$ cat src/rtl/y86_pkg.sv
// Shared Y86-64 definitions: instruction codes, status codes, the "no register"
// ID and the constants that make up a pipeline NOP bubble.
package y86_pkg;

  typedef enum logic [3:0] {
    IHALT   = 4'h0,
    INOP    = 4'h1,
    IRRMOVQ = 4'h2,
    IIRMOVQ = 4'h3,
    IRMMOVQ = 4'h4,
    IMRMOVQ = 4'h5,
    IOPQ    = 4'h6,
    IJXX    = 4'h7,
    ICALL   = 4'h8,
    IRET    = 4'h9,
    IPUSHQ  = 4'hA,
    IPOPQ   = 4'hB
  } icode_e;

  typedef enum logic [2:0] {
    SAOK = 3'd1,
    SHLT = 3'd2,
    SADR = 3'd3,
    SINS = 3'd4
  } stat_e;

  localparam logic [3:0] RNONE = 4'hF;

  // Bubble contents: a NOP with no register traffic and a good status.
  localparam logic [3:0] BUBBLE_ICODE = INOP;
  localparam logic [3:0] BUBBLE_IFUN  = 4'h0;
  localparam logic [2:0] BUBBLE_STAT  = SAOK;
  localparam logic [3:0] BUBBLE_RID   = RNONE;
  localparam logic       BUBBLE_VALID = 1'b0;

endpackage

$ cat src/rtl/pipe_field_reg.sv
// Generic pipeline field flop: synchronous reset and bubble both load
// BUBBLE_VAL, stall holds, otherwise the input is captured.
module pipe_field_reg #(
  parameter int            W          = 1,
  parameter logic [W-1:0]  BUBBLE_VAL = '0
) (
  input  logic         clk,
  input  logic         reset,
  input  logic         stall,
  input  logic         bubble,
  input  logic [W-1:0] d,
  output logic [W-1:0] q
);

  // Field register with priority reset > stall > bubble > load.
  always_ff @(posedge clk) begin
    if (reset) begin
      q <= BUBBLE_VAL;
    end else if (stall) begin
      q <= q;
    end else if (bubble) begin
      q <= BUBBLE_VAL;
    end else begin
      q <= d;
    end
  end

endmodule

$ cat src/rtl/e_pipe_reg.sv
// Decode-to-execute pipeline register for the 5-stage Y86-64 core.
// One pipe_field_reg per field; stall holds, bubble inserts a NOP, and a
// sticky ctrl_err flags stall and bubble asserted together (stall wins).
// Optional macro E_PIPE_REG_PERF_EN adds load/stall/bubble perf counters.
module e_pipe_reg
  import y86_pkg::*;
#(
  parameter int DATA_W = 64,
  parameter int RID_W  = 4,
  parameter int STAT_W = 3
) (
  input  logic              clk,
  input  logic              reset,
  input  logic              E_stall,
  input  logic              E_bubble,
  input  logic [STAT_W-1:0] D_stat,
  input  logic [3:0]        D_icode,
  input  logic [3:0]        D_ifun,
  input  logic [DATA_W-1:0] D_valC,
  input  logic [DATA_W-1:0] D_valP,
  input  logic [DATA_W-1:0] d_valA,
  input  logic [DATA_W-1:0] d_valB,
  input  logic [RID_W-1:0]  d_rA,
  input  logic [RID_W-1:0]  d_rB,
  input  logic [RID_W-1:0]  d_dstE,
  input  logic [RID_W-1:0]  d_dstM,
  input  logic [RID_W-1:0]  d_srcA,
  input  logic [RID_W-1:0]  d_srcB,
  output logic [STAT_W-1:0] E_stat,
  output logic [3:0]        E_icode,
  output logic [3:0]        E_ifun,
  output logic [DATA_W-1:0] E_valC,
  output logic [DATA_W-1:0] E_valA,
  output logic [DATA_W-1:0] E_valB,
  output logic [DATA_W-1:0] E_valP,
  output logic [RID_W-1:0]  E_rA,
  output logic [RID_W-1:0]  E_rB,
  output logic [RID_W-1:0]  E_dstE,
  output logic [RID_W-1:0]  E_dstM,
  output logic [RID_W-1:0]  E_srcA,
  output logic [RID_W-1:0]  E_srcB,
  output logic              E_valid,
  output logic              ctrl_err
`ifdef E_PIPE_REG_PERF_EN
  ,
  output logic [DATA_W-1:0] perf_loads,
  output logic [DATA_W-1:0] perf_stalls,
  output logic [DATA_W-1:0] perf_bubbles
`endif
);

  localparam logic [STAT_W-1:0] STAT_BUB = STAT_W'(BUBBLE_STAT);
  localparam logic [RID_W-1:0]  RID_BUB  = RID_W'(BUBBLE_RID);
  localparam logic [DATA_W-1:0] DATA_BUB = {DATA_W{1'b0}};

  logic conflict_s;
  assign conflict_s = E_stall & E_bubble;

  pipe_field_reg #(.W(STAT_W), .BUBBLE_VAL(STAT_BUB)) u_stat (
    .clk(clk), .reset(reset), .stall(E_stall), .bubble(E_bubble), .d(D_stat), .q(E_stat));
  pipe_field_reg #(.W(4), .BUBBLE_VAL(BUBBLE_ICODE)) u_icode (
    .clk(clk), .reset(reset), .stall(E_stall), .bubble(E_bubble), .d(D_icode), .q(E_icode));
  pipe_field_reg #(.W(4), .BUBBLE_VAL(BUBBLE_IFUN)) u_ifun (
    .clk(clk), .reset(reset), .stall(E_stall), .bubble(E_bubble), .d(D_ifun), .q(E_ifun));
  pipe_field_reg #(.W(DATA_W), .BUBBLE_VAL(DATA_BUB)) u_valc (
    .clk(clk), .reset(reset), .stall(E_stall), .bubble(E_bubble), .d(D_valC), .q(E_valC));
  pipe_field_reg #(.W(DATA_W), .BUBBLE_VAL(DATA_BUB)) u_vala (
    .clk(clk), .reset(reset), .stall(E_stall), .bubble(E_bubble), .d(d_valA), .q(E_valA));
  pipe_field_reg #(.W(DATA_W), .BUBBLE_VAL(DATA_BUB)) u_valb (
    .clk(clk), .reset(reset), .stall(E_stall), .bubble(E_bubble), .d(d_valB), .q(E_valB));
  pipe_field_reg #(.W(DATA_W), .BUBBLE_VAL(DATA_BUB)) u_valp (
    .clk(clk), .reset(reset), .stall(E_stall), .bubble(E_bubble), .d(D_valP), .q(E_valP));
  pipe_field_reg #(.W(RID_W), .BUBBLE_VAL(RID_BUB)) u_ra (
    .clk(clk), .reset(reset), .stall(E_stall), .bubble(E_bubble), .d(d_rA), .q(E_rA));
  pipe_field_reg #(.W(RID_W), .BUBBLE_VAL(RID_BUB)) u_rb (
    .clk(clk), .reset(reset), .stall(E_stall), .bubble(E_bubble), .d(d_rB), .q(E_rB));
  pipe_field_reg #(.W(RID_W), .BUBBLE_VAL(RID_BUB)) u_dste (
    .clk(clk), .reset(reset), .stall(E_stall), .bubble(E_bubble), .d(d_dstE), .q(E_dstE));
  pipe_field_reg #(.W(RID_W), .BUBBLE_VAL(RID_BUB)) u_dstm (
    .clk(clk), .reset(reset), .stall(E_stall), .bubble(E_bubble), .d(d_dstM), .q(E_dstM));
  pipe_field_reg #(.W(RID_W), .BUBBLE_VAL(RID_BUB)) u_srca (
    .clk(clk), .reset(reset), .stall(E_stall), .bubble(E_bubble), .d(d_srcA), .q(E_srcA));
  pipe_field_reg #(.W(RID_W), .BUBBLE_VAL(RID_BUB)) u_srcb (
    .clk(clk), .reset(reset), .stall(E_stall), .bubble(E_bubble), .d(d_srcB), .q(E_srcB));

  // Valid marker: every load is a real instruction, a bubble is not.
  pipe_field_reg #(.W(1), .BUBBLE_VAL(BUBBLE_VALID)) u_valid (
    .clk(clk), .reset(reset), .stall(E_stall), .bubble(E_bubble), .d(1'b1), .q(E_valid));

  // Sticky control-error flag; only reset clears it.
  always_ff @(posedge clk) begin
    if (reset) begin
      ctrl_err <= 1'b0;
    end else if (conflict_s) begin
      ctrl_err <= 1'b1;
    end else begin
      ctrl_err <= ctrl_err;
    end
  end

`ifdef E_PIPE_REG_PERF_EN
  logic load_s;
  assign load_s = ~E_stall & ~E_bubble;

  // Perf counters, wrapping naturally at 2^DATA_W.
  always_ff @(posedge clk) begin
    if (reset) begin
      perf_loads   <= {DATA_W{1'b0}};
      perf_stalls  <= {DATA_W{1'b0}};
      perf_bubbles <= {DATA_W{1'b0}};
    end else if (E_stall) begin
      perf_stalls  <= perf_stalls + DATA_W'(1);
    end else if (E_bubble) begin
      perf_bubbles <= perf_bubbles + DATA_W'(1);
    end else if (load_s && (D_icode != INOP)) begin
      perf_loads   <= perf_loads + DATA_W'(1);
    end else begin
      perf_loads   <= perf_loads;
    end
  end
`endif

endmodule

$ cat config.mk
export PLATFORM = asap7
export DESIGN_NAME = e_pipe_reg
export DESIGN_NICKNAME = d
export VERILOG_FILES = /design/src/rtl/y86_pkg.sv /design/src/rtl/pipe_field_reg.sv /design/src/rtl/e_pipe_reg.sv
export SDC_FILE = /design/constraint.sdc
export NUM_CORES = 1
export LEC_CHECK = 0
export BUFFER_PORTS_ARGS = -buffer_cell BUFx2_ASAP7_75t_R
export CORE_MARGIN = 1.2
export CORE_UTILIZATION = 45
export CORNER = TC
export CTS_BUF_LIST = BUFx2_ASAP7_75t_R BUFx4_ASAP7_75t_R BUFx8_ASAP7_75t_R
export CTS_CLUSTER_SIZE = 8
export DETAILED_ROUTE_END_ITERATION = 6
export PLACE_DENSITY = 0.79
export RECOVER_POWER = 25
export SETUP_SLACK_MARGIN = 5.0
export SKIP_LAST_GASP = 1
export SLEW_MARGIN = 20
export SYNTH_ARGS = -nofsm -noshare
export SYNTH_HDL_FRONTEND = slang
export SYNTH_SLANG_ARGS = --single-unit
export TNS_END_PERCENT = 1
$ cat constraint.sdc
# times in ps, capacitances in fF
create_clock -name clk -period 150 [get_ports clk]
set_input_delay 22.5 -clock clk [delete_from_list [all_inputs] [get_ports clk]]
set_output_delay 22.5 -clock clk [all_outputs]
set_load 5 [all_outputs]
==> results of run 1 <==
-- stage by stage --
stage	hold slack, ps	power [mW]	instance area, um2
2_1_floorplan	45.7	3.11	173
3_3_place_gp	64.2	3.36	214
5_1_grt	-36.8	5.67	287
6_report	-29.6	5.60	287
4_1_cts	-41.7	5.26	251
3_5_place_dp	64.7	3.37	214
-- sequential cells by signal, summed over array words and instances, names as in the netlist --
signal,count
u_stat.q,3
u_valid.q,1
u_valp.q,64
u_dste.q,4
u_ifun.q,4
u_icode.q,4
u_rb.q,4
u_ra.q,4
u_vala.q,64
ctrl_err,1
u_dstm.q,4
u_srcb.q,4
u_valb.q,64
u_valc.q,64
u_srca.q,4
-- worst min path at each step --
stage               slack, ps                   endpoint       start  cells past startpoint
floorplan                  46   u_dste.q[3]$_SDFFE_PP1N_       reset                      2
global placement           64  u_valp.q[36]$_SDFFE_PP0N_  D_valP[36]                      3
detailed placement         65  u_valb.q[18]$_SDFFE_PP0N_  d_valB[18]                      3
CTS                       -42  u_vala.q[25]$_SDFFE_PP0N_  d_valA[25]                      3
global route              -37     u_rb.q[3]$_SDFFE_PP1N_     d_rB[3]                      3
finish                    -30     u_rb.q[3]$_SDFFE_PP1N_     d_rB[3]                      3
-- routing by layer --
metal	vias to the layer above	wire [um]	GRT usage, %	part of all wire, %
M7	-	0	0	0
M6	0	1	0	0.013
M5	2	634	6.09	8.2
M4	587	1280	7.36	16
M3	2610	3880	28.8	50
M2	10283	1970	26.2	25
M1	7334	-	-	-
-- power by group --
group | total [mW] | switching, mW | internal (mW)
logic | 1.29 | 0.621 | 0.672
registers | 2.47 | 0.0359 | 2.44
clock network | 1.84 | 0.854 | 0.984
total | 5.60 | 1.51 | 4.09
-- layout make-up --
| type | instances | area [um2] |
|---|---|---|
| timing repair buffer | 1545 | 115 |
| fill | 1083 | 85.6 |
| sequential | 293 | 85.4 |
| multi-input combinational | 613 | 61.4 |
| inverter | 294 | 12.9 |
| clock buffer | 47 | 7.76 |
| tap | 142 | 4.14 |
-- placed cells by master (no fill, tap or decap) --
| cell | instances |
|---|---|
| BUFx8_ASAP7_75t_R | 41 |
| NOR2x2_ASAP7_75t_R | 1 |
| AO21x1_ASAP7_75t_R | 28 |
| BUFx2_ASAP7_75t_R | 1475 |
| BUFx3_ASAP7_75t_R | 46 |
| INVx1_ASAP7_75t_R | 293 |
| INVx2_ASAP7_75t_R | 1 |
| BUFx4_ASAP7_75t_R | 5 |
| BUFx6f_ASAP7_75t_R | 21 |
| BUFx10_ASAP7_75t_R | 1 |
| BUFx24_ASAP7_75t_R | 1 |
| NAND2x1_ASAP7_75t_R | 26 |
| BUFx4f_ASAP7_75t_R | 2 |
| AND2x2_ASAP7_75t_R | 267 |
| AO32x1_ASAP7_75t_R | 265 |
| OR3x1_ASAP7_75t_R | 26 |
| DFFHQNx1_ASAP7_75t_R | 293 |
-- cell usage after synthesis (all sizes together) --
library cell,count
INV,294
DFFHQN,293
AND2,267
AO32,265
BUF,128
AO21,28
NAND2,26
OR3,26
NOR2,1
-- timing repair --
action | CTS | global route
setup endpoints to repair | 293 | 293
resized for setup | 4 | 9
hold endpoints to repair | 293 | 173
hold buffers | 406 | 491
setup buffers | 1 | 13
-- worst min-delay path, delay by kind of cell --
family | cells | cell delay [ps]
AO/OA/AOI/OAI | 1 | 18
AND/OR/NAND/NOR | 1 | 15
buffers and inverters | 1 | 14
-- cells by family (layout without fill, tap and decap cells) --
logic type             after synthesis  count (layout)
AOI/OAI and AO/OA                  293             293
buffers and inverters              422            1886
and+or+nand+nor                    320             320
DFF                                293             293
==> results.txt, run 1 <==
Result of the run -> complete, but fails checks
Violated checks -> negative hold slack, negative setup slack
Height of the chip -> 21.9 um
Max Fanout on Critical Path -> 2
Worst-case clock skew -> 0 ps
Worst hold slack after final layout -> -29.6 ps
Number of top-level pins -> 588
Top cell family by delay on the critical path -> flip-flops
Count of state elements after synthesis -> 293
Post-Place Cells -> 1976
R2r endpoint -> u_dste.q[3]$_SDFFE_PP1N_
Fin nets -> 3084
Final worst slack -> -81.0 ps
Post-synthesis cell type with the largest combined area -> DFFHQNx1_ASAP7_75t_R
Cell at the root of the clock tree -> BUFx4_ASAP7_75t_R
Total of max-cap violations -> 0
Number of violations reported at the end of detailed-routing iteration 0 -> 530
Effective utilization at floorplan -> 46.0%
Hold violation total from the final report -> 13
Standby leakage power -> 276 nW
Area fraction of the dominant cell type after synthesis -> 49.9%
Startpoint of the most critical register-to-register path -> u_dste.q[3]$_SDFFE_PP1N_
Count of distinct cell types in the synthesized netlist -> 13
Worst setup path end -> E_dstM[3]
Worst setup path startpoint -> u_dstm.q[3]$_SDFFE_PP1N_
Number of iterations in the first detailed-routing pass -> 6
Count of final max-slew check failures -> 0
Crit-path slowest cell -> DFFHQNx1_ASAP7_75t_R
Dominant combinational cell family by area after synthesis -> compound AO/OA/AOI/OAI gates
Power density over the cells -> 19500 nW/um2
Data required time at the worst endpoint -> 128 ps
Simple-gate share of the synthesized area -> 16.4%
Horizontal die dimension -> 21.9 um
Nature of the critical path endpoint -> output port
Clock transition at the registers of the reported paths -> 16 ps
IO Port Bufs -> 587
Startpoint type of the worst setup path -> flip-flop
Worst path bufs/invs -> 2
Number of vias per cell -> 7.09
Cells on worst reg2reg path -> 4
Synthesis-to-layout area growth -> 67.5%
H-tree Lvls -> 2
Overall Global Routing Usage -> 14.0%
Overall routed net length -> 7760 um
Final HPWL DP -> 3700 um
Placement-stage worst setup slack -> -45.3 ps
Number of gates on the worst path with buffers counted -> 2
Final core utilization -> 77.0%
Non-filler instance count after layout -> 2934
Area of the core region -> 373 um2
Cell Area, Synth -> 171 um2
Ordered cell list for the critical path -> INVx1 -> BUFx3
Setup repair after global routing missed its margin -> true
Number of diodes -> 0
Hold crit path type -> primary input to flip-flop
Final routed wire length divided by cell count -> 2.65 um
Mean Syn Cell Area -> 0.129 um2
Final count of negative-setup-slack endpoints -> 521
Critical path class -> flip-flop to output port
Placer congestion estimate -> 0.581
TritonCTS clock tree -> built
Vias after detailed routing -> 20816
Post-route antenna net violation count -> 0
Clock insertion delay at the later pin of the skew report -> 101 ps
Post-synthesis share of cell area spent on full adders, half adders and majority gates -> 0%
Slew HR -> 61.1%
Area enclosed by the die boundary -> 480 um2
Synthesized instance count -> 1328
Synthesis warning total -> 1
Fraction of layout instances using a drive strength above 1 -> 66.7%
Period Utilization, post-route -> 154%
Standard-cell rows -> 71
Largest voltage drop on the vdd net -> 8730 uV
Global-route wire length before repair -> 8640 um
Pin count of the biggest net entering global routing -> 70
Register-to-Register Setup Slack -> 0.5 ps
Total number of clock tree sinks -> 293
Portion of the post-synthesis area used by sequential elements -> 49.9%
Dominant cells by area after synthesis -> DFFHQNx1_ASAP7_75t_R (50%), AO32x1_ASAP7_75t_R (18%), AND2x2_ASAP7_75t_R (14%), INVx1_ASAP7_75t_R (7.5%), BUFx2_ASAP7_75t_R (4.1%)
Total grt overflow -> 0
DRC violations left -> 0
Total nets after synthesis -> 1623
Area fraction in compound gates after synthesis -> 19.5%
Clock tree buffer depth -> 3
Actual slew at the worst max-slew pin -> 124 ps
Highest clock rate -> 4330 MHz
Data arrival time at the worst-slack endpoint -> 208 ps
Sum of negative setup slack -> -23105 ps
Clock buffer count from CTS -> 42
Xor-xnor portion of the synthesized cell area -> 0%
Vias in the first global route -> 16215
Maximum cell stage delay along the critical path -> 59 ps
Shortest clock period the worst path allows after layout -> 231 ps
Note: power is estimated with default switching activity, not from simulation.
==> run 2, diff against run 1 <==
Settings changed: ABC_AREA from default to 1, CORE_UTILIZATION 45 to 47, PLACE_DENSITY 0.79 to 0.8.
==> results.txt, run 2 <==
Result of the run -> complete, but fails checks
Violated checks -> negative hold slack, negative setup slack
Switching power as a share of total power -> 29.0% (+2.1 points)
Data arrival time at the worst-slack endpoint -> 214 ps (+6 ps)
IO Port Bufs -> 587 (unchanged)
Cell at the root of the clock tree -> BUFx4_ASAP7_75t_R
Synthesized instance count -> 1566 (+18%)
Max Fanout on Critical Path -> 2 (unchanged)
Count of distinct cell types in the synthesized netlist -> 14 (+1)
Highest clock rate -> 4220 MHz (-2.5%)
Startpoint type of the worst setup path -> flip-flop
Most frequent cells after synthesis -> NAND2x1_ASAP7_75t_R (531), INVx1_ASAP7_75t_R (294), DFFHQNx1_ASAP7_75t_R (293), AOI21x1_ASAP7_75t_R (266), BUFx2_ASAP7_75t_R (67)
Vias in the first global route -> 17309 (+6.7%)
Final HPWL DP -> 4000 um (+8.0%)
M4 layer usage reported by global route -> 7.71% (+0.36 points)
Switching Power -> 1.65 mW (+9.5%)
Slew HR -> 61.4% (+0.31 points)
Number of diodes -> 0 (unchanged)
Area enclosed by the die boundary -> 518 um2 (+7.8%)
Async set or reset register ratio after synthesis -> 0% (unchanged)
Number of vias per cell -> 6.55 (-7.7%)
Final count of negative-setup-slack endpoints -> 294 (-44%)
GRT busiest layer -> M3
Part of the total power dissipated in sequential elements -> 43.3% (-0.8 points)
Setup repair after global routing missed its margin -> true
Global routing usage on M3 -> 28.8% (-0.063 points)
Hold path cells -> 3 (unchanged)
Worst-case clock skew -> 0 ps (unchanged)
Clock tree buffer depth -> 3 (unchanged)
Crit-path slowest cell -> DFFHQNx1_ASAP7_75t_R
Clock insertion delay at the later pin of the skew report -> 103 ps (+2 ps)
Cell Area, Synth -> 195 um2 (+14%)
Largest voltage drop on the vdd net -> 7860 uV (-9.9%)
Synthesis warning total -> 1 (unchanged)
Period Utilization, post-route -> 158% (+3.9 points)
Total number of clock tree sinks -> 293 (unchanged)
Horizontal die dimension -> 22.8 um (+3.8%)
Portion of the post-synthesis area used by sequential elements -> 43.9% (-6.0 points)
Post-route antenna net violation count -> 0 (unchanged)
Final worst slack -> -86.8 ps (-5.86 ps)
Worst hold slack after final layout -> -52.8 ps (-23.2 ps)
Total of max-cap violations -> 0 (unchanged)
DRC violations left -> 0 (unchanged)
Area of the core region -> 406 um2 (+8.9%)
Cells on worst reg2reg path -> 5 (+1)
H-tree Lvls -> 2 (unchanged)
Area fraction of the dominant cell type after synthesis -> 43.9% (-6.0 points)
Total nets after synthesis -> 1861 (+15%)
Overall routed net length -> 8510 um (+9.7%)
Post-synthesis cell type with the largest combined area -> DFFHQNx1_ASAP7_75t_R
Pin count of the biggest net entering global routing -> 54 (-23%)
M2 Use GR -> 25.8% (-0.48 points)
Overall Global Routing Usage -> 13.7% (-0.31 points)
Clock buffer count from CTS -> 42 (unchanged)
Final routed wire length divided by cell count -> 2.55 um (-3.5%)
Ordered cell list for the critical path -> INVx1 -> BUFx2
Standard-cell rows -> 74 (+4.2%)
Hold violation total from the final report -> 44 (+31)
Placer congestion estimate -> 0.584 (+0.65%)
Placement-stage worst setup slack -> -37.7 ps (+7.63 ps)
Nature of the critical path endpoint -> output port
Int Pwr -> 4.05 mW (-1.1%)
Effective utilization at floorplan -> 48.0% (+2.0 points)
Shortest clock period the worst path allows after layout -> 237 ps (+5.86 ps)
Number of iterations in the first detailed-routing pass -> 4 (-2)
Comb pwr share -> 24.3% (+1.2 points)
Number of top-level pins -> 588 (unchanged)
Most common library cell in the layout ignoring fill and taps -> BUFx2_ASAP7_75t_R
Hold crit path type -> primary input to flip-flop
Standby leakage power -> 326 nW (+18%)
Mean Syn Cell Area -> 0.124 um2 (-3.6%)
Synthesis-to-layout area growth -> 67.4% (about the same)
Fraction of layout instances using a drive strength above 1 -> 55.1% (-12 points)
Clock transition at the registers of the reported paths -> 15 ps (about the same)
Count of state elements after synthesis -> 293 (unchanged)
Cell with the most instances after synthesis -> NAND2x1_ASAP7_75t_R
Vias after detailed routing -> 21829 (+4.9%)
Height of the chip -> 22.8 um (+3.8%)
Global-route wire length before repair -> 9020 um (+4.3%)
Data required time at the worst endpoint -> 128 ps (about the same)
Total grt overflow -> 0 (unchanged)
Critical path class -> flip-flop to output port
Top FF cell, synth -> DFFHQNx1_ASAP7_75t_R
Count of final max-slew check failures -> 0 (unchanged)
TritonCTS clock tree -> built
Power density over the cells -> 17500 nW/um2 (-10%)
Actual slew at the worst max-slew pin -> 123 ps (-0.998 ps)
Commonest non-fill, non-tap cells in the layout -> BUFx2_ASAP7_75t_R (1522), NAND2x1_ASAP7_75t_R (530), DFFHQNx1_ASAP7_75t_R (293)
Number of violations reported at the end of detailed-routing iteration 0 -> 359 (-32%)
Fin nets -> 3479 (+13%)
Maximum cell stage delay along the critical path -> 55 ps (-4 ps)
Dominant cells by area after synthesis -> DFFHQNx1_ASAP7_75t_R (44%), NAND2x1_ASAP7_75t_R (24%), AOI21x1_ASAP7_75t_R (16%), INVx1_ASAP7_75t_R (6.6%), BUFx2_ASAP7_75t_R (2.5%)
Clock network fraction of design power -> 32.4% (-0.4 points)
[run 2: changes by cell type in the layout (fill, tap and decap cells not counted), moves of 19 or more]
cell	change
AO21x1_ASAP7_75t_R	-28
AND2x2_ASAP7_75t_R	-240
AO32x1_ASAP7_75t_R	-265
BUFx2_ASAP7_75t_R	+47
BUFx6f_ASAP7_75t_R	+19
NOR3x1_ASAP7_75t_R	+26
AOI21x1_ASAP7_75t_R	+266
OAI21x1_ASAP7_75t_R	+26
BUFx3_ASAP7_75t_R	+59
NAND2x1_ASAP7_75t_R	+504
OR3x1_ASAP7_75t_R	-26
[run 2: what timing repair did]
| action | 4_1_cts | 5_1_grt |
|---|---|---|
| hold buffers | 464 | 558 |
| endpoints found under the hold margin | 293 | 186 |
| gates cloned | 0 | 0 |
| setup endpoints to repair | 293 | 293 |
| resized for setup | 40 | 54 |
| setup buffers | 0 | 2 |
[run 2: final timing paths]
check | start | endpoint | slack [ps]
min reg2reg | u_valc.q[8]$_SDFFE_PP0N_ | u_valc.q[8]$_SDFFE_PP0N_ | 68
min | d_valA[37] | u_vala.q[37]$_SDFFE_PP0N_ | -53
max | u_valc.q[51]$_SDFFE_PP0N_ | E_valC[51] | -87
max reg2reg | u_vala.q[24]$_SDFFE_PP0N_ | u_vala.q[24]$_SDFFE_PP0N_ | -0.7
[run 2: critical path: cells and delay by family, from the launching register on]
kind | cells | cell delay, ps
flip-flops | 1 | 55
buffers and inverters | 2 | 56
[run 2: metal layers]
metal | routed length (um) | part of all wire, % | vias to the layer above
M3 | 4360 | 51 | 2334
M2 | 2210 | 26 | 11100
M4 | 1330 | 16 | 536
M6 | 0 | 0 | 0
M1 | - | - | 7859
M5 | 619 | 7.3 | 0
M7 | 0 | 0 | -
[run 2: stage by stage]
stage / instances / util [%] / cell area (um2) / power, mW / setup TNS (ps)
after CTS: 2775 / 70.1 / 284 / 5.35 / -21198
final: 3335 / 80.3 / 326 / 5.70 / -21640
after floorplan: 1566 / - / 196 / 3.13 / -978
after detailed placement: 2264 / 59.7 / 242 / 3.45 / -7919
after global placement: 2264 / 59.7 / 242 / 3.44 / -7645
after global routing: 3335 / 80.3 / 326 / 5.79 / -24473
[run 2: final cells by class]
cell class,count,area [um2]
timing repair buffer,1674,128
multi-input combinational,878,87.3
sequential,293,85.4
fill,1094,79.7
inverter,295,13.0
clock buffer,47,7.76
tap,148,4.32
[run 2: cells by family (layout without fill, tap and decap cells)]
| kind of cell | after synthesis | after routing | share of synthesized area, % |
|---|---|---|---|
| flip-flops | 293 | 293 | 43.9 |
| AND/OR/NAND/NOR | 585 | 585 | 27.3 |
| AO/OA/AOI/OAI | 293 | 293 | 17.5 |
| buffers and inverters | 395 | 2016 | 11.3 |
[run 2: power groups by stage]
stage / Sequential (mW) / Combinational [mW] / Clock (mW)
finish: 2.47 / 1.39 / 1.85
global placement: 2.52 / 0.915 / 0
floorplan: 2.52 / 0.604 / 0
CTS: 2.46 / 1.10 / 1.79
global route: 2.47 / 1.42 / 1.90
detailed placement: 2.53 / 0.921 / 0
==> run 3, diff against run 2 <==
Settings changed: CORE_UTILIZATION 47 to 30, PLACE_DENSITY 0.8 to default, SYNTH_HIERARCHICAL from default to 1, SYNTH_MINIMUM_KEEP_SIZE from default to 0.
==> results.txt, run 3 <==
Multi-input logic area -> 88.6 um2 (+1.4%)
Horizontal die dimension -> 28.1 um (+23%)
Data arrival time at the worst-slack endpoint -> 187 ps (-27 ps)
H-tree Lvls -> 2 (unchanged)
Data required time at the worst endpoint -> 128 ps (about the same)
Cell at the root of the clock tree -> BUFx8_ASAP7_75t_R
Top cell family by delay on the critical path -> flip-flops
Standby leakage power -> 315 nW (-3.4%)
Maximum cell stage delay along the critical path -> 52 ps (-3 ps)
Setup repair after global routing missed its margin -> true
Sum of negative setup slack -> -15642 ps (+5998 ps)
Count of distinct cell types in the synthesized netlist -> 17 (+3)
Fin nets -> 3408 (-2.0%)
Period Utilization, post-route -> 140% (-18 points)
Area fraction of the dominant cell type after synthesis -> 43.1% (-0.75 points)
Hold crit path type -> primary input to flip-flop
Fraction of layout instances using a drive strength above 1 -> 54.0% (-1.1 points)
Cell with the most instances after synthesis -> NAND2x1_ASAP7_75t_R
Max Fanout on Critical Path -> 2 (unchanged)
Dominant cells by area after synthesis -> DFFHQNx1_ASAP7_75t_R (43%), NAND2x1_ASAP7_75t_R (23%), AOI21x1_ASAP7_75t_R (17%), INVx1_ASAP7_75t_R (6.5%), BUFx6f_ASAP7_75t_R (1.9%)
Final count of negative-setup-slack endpoints -> 348 (+18%)
Critical path class -> flip-flop to output port
Crit-path slowest cell -> DFFHQNx1_ASAP7_75t_R
Synthesis warning total -> 46 (+45)
Cell Area, Synth -> 198 um2 (+1.7%)
Instance area after placement -> 251 um2 (+3.6%)
Async set or reset register ratio after synthesis -> 0% (unchanged)
Clock tree buffer depth -> 3 (unchanged)
Hold violation total from the final report -> 0 (-100%)
Final routed wire length divided by cell count -> 1.90 um (-25%)
Total of max-cap violations -> 0 (unchanged)
Standard-cell rows -> 94 (+27%)
Synthesis-to-layout area growth -> 64.6%
Mean Syn Cell Area -> 0.126 um2 (+1.5%)
Vias in the first global route -> 17132 (-1.0%)
Final HPWL DP -> 4530 um (+13%)
Pin count of the biggest net entering global routing -> 34 (-37%)
Post-layout instance area -> 326 um2 (about the same)
Height of the chip -> 28.1 um (+23%)
Clock transition at the registers of the reported paths -> 13 ps (about the same)
DRC violations left -> 0 (unchanged)
Slew HR -> 55.0% (-6.5 points)
Shortest clock period the worst path allows after layout -> 210 ps (-27.3 ps)
Area taken by flip-flops and latches -> 85.4 um2 (unchanged)
Fill cell count -> 3052 (+180%)
Overall routed net length -> 6380 um (-25%)
Vias after detailed routing -> 18782 (-14%)
Nature of the critical path endpoint -> output port
Actual slew at the worst max-slew pin -> 144 ps (+20.7 ps)
Most frequent cells after synthesis -> NAND2x1_ASAP7_75t_R (531), INVx1_ASAP7_75t_R (294), DFFHQNx1_ASAP7_75t_R (293), AOI21x1_ASAP7_75t_R (292), BUFx3_ASAP7_75t_R (28)
Largest voltage drop on the vdd net -> 6520 uV (-17%)
Overall Global Routing Usage -> 8.91% (-4.8 points)
Number of violations reported at the end of detailed-routing iteration 0 -> 243 (-32%)
Count of state elements after synthesis -> 293 (unchanged)
Commonest non-fill, non-tap cells in the layout -> BUFx2_ASAP7_75t_R (1339), NAND2x1_ASAP7_75t_R (531), DFFHQNx1_ASAP7_75t_R (293)
Startpoint type of the worst setup path -> flip-flop
Number of iterations in the first detailed-routing pass -> 4 (unchanged)
Area of the core region -> 651 um2 (+60%)
Area enclosed by the die boundary -> 789 um2 (+52%)
Ordered cell list for the critical path -> INVx1 -> BUFx2
Placer congestion estimate -> 0.583 (-0.31%)
Violated checks -> negative setup slack
Number of diodes -> 0 (unchanged)
Total number of clock tree sinks -> 293 (unchanged)
Post-synthesis cell type with the largest combined area -> DFFHQNx1_ASAP7_75t_R
Post-route antenna net violation count -> 0 (unchanged)
Power density over the cells -> 17400 nW/um2 (-0.40%)
Clock insertion delay at the later pin of the skew report -> 83 ps (-20 ps)
TritonCTS clock tree -> built
Worst path bufs/invs -> 2 (unchanged)
Total grt overflow -> 0 (unchanged)
Final worst slack -> -59.5 ps (+27.3 ps)
Worst-case clock skew -> 0 ps (unchanged)
Synthesized instance count -> 1570 (+0.26%)
Most common library cell in the layout ignoring fill and taps -> BUFx2_ASAP7_75t_R
IO Port Bufs -> 587 (unchanged)
Portion of the post-synthesis area used by sequential elements -> 43.1% (-0.75 points)
Clock buffer count from CTS -> 42 (unchanged)
Highest clock rate -> 4770 MHz (+13%)
Number of top-level pins -> 588 (unchanged)
Count of final max-slew check failures -> 0 (unchanged)
Number of vias per cell -> 5.60 (-14%)
Total nets after synthesis -> 1865 (+0.21%)
Top FF cell, synth -> DFFHQNx1_ASAP7_75t_R
Result of the run -> complete, but fails checks
Global-route wire length before repair -> 9010 um (about the same)
Effective utilization at floorplan -> 30.4% (-18 points)
run 3: cell count changes in the layout (fill, tap and decap cells not counted), sizes merged:
cell / before / now
AND2: 27 / 2
AOI21: 266 / 292
BUF: 1721 / 1632
INV: 295 / 306
NAND2: 531 / 555
NOR2: 1 / 8
NOR3: 26 / 2
OA21: 1 / 0
TIEHI: 0 / 1
run 3: final cells by class:
type                    count  area share (%)
multi-input cells         885            27.2
clock buffers              45            2.32
well taps                 236            2.11
flip-flops and latches    293            26.2
repair buffers           1587            37.8
tie cells                   1          0.0134
clock inverters             3          0.0984
inverters                 303            4.27
run 3: layer usage:
layer | global-route usage (%) | wire, um | up-vias
M1 | - | - | 7725
M2 | 17.7 | 2230 | 9523
M3 | 18.0 | 3090 | 1125
M4 | 4.24 | 637 | 407
M5 | 3.72 | 426 | 2
M6 | 0 | 0 | 0
M7 | 0 | 0 | -
run 3: where the power goes:
part	internal (mW)	switching (mW)	total (mW)
Combinational	0.655	0.747	1.40
Sequential	2.44	0.0266	2.47
Clock	0.976	0.835	1.81
Total	4.07	1.61	5.68
run 3: final timing paths:
check | slack [ps] | from | depth (start not counted) | endpoint
worst min register to register | 66 | u_vala/q[4]$_SDFFE_PP0N_ | 3 | u_vala/q[4]$_SDFFE_PP0N_
worst min-delay path | 0.7 | E_bubble | 4 | u_valid/q$_SDFFE_PP0N_
worst max-delay path | -60 | u_vala/q[35]$_SDFFE_PP0N_ | 2 | E_valA[35]
worst max register to register | 16 | u_srcb/q[3]$_SDFFE_PP1N_ | 5 | u_srcb/q[3]$_SDFFE_PP1N_
run 3: per-stage QoR:
step                      hold WS (ps)  utilization (%)  cells  total power [mW]  setup slack, ps
after floorplan                   17.2                -   1570              3.16             21.2
after global placement            49.4             38.5   2399              3.54            -50.0
after detailed placement          50.0             38.5   2399              3.55            -49.3
after CTS                        -43.4             45.6   2941              5.54            -60.2
after global routing            -0.980             50.1   3353              5.85            -69.7
final                            0.743             50.1   3353              5.68            -59.5
run 3: kinds of logic (layout without fill, tap and decap cells):
logic type,count (synthesis),in the layout,share of synthesized area (%)
AND/OR/NAND/NOR,567,567,26.1
flip-flops,293,293,43.1
AO/OA/AOI/OAI,318,318,18.7
buffers and inverters,391,1938,12.1
other,1,1,0.0221
run 3: what timing repair did:
item                       CTS  global route
gates resized for setup    133            36
pin swaps                    0             0
hold buffers               492           410
setup endpoints to repair  293           293
hold endpoints to repair   293           132
setup buffers                2             2
run 3: worst min-delay path, stage by stage:
cell                 delay, ps
BUFx2_ASAP7_75t_R           29
INVx1_ASAP7_75t_R           15
AOI21x1_ASAP7_75t_R         16
NOR2x2_ASAP7_75t_R          12
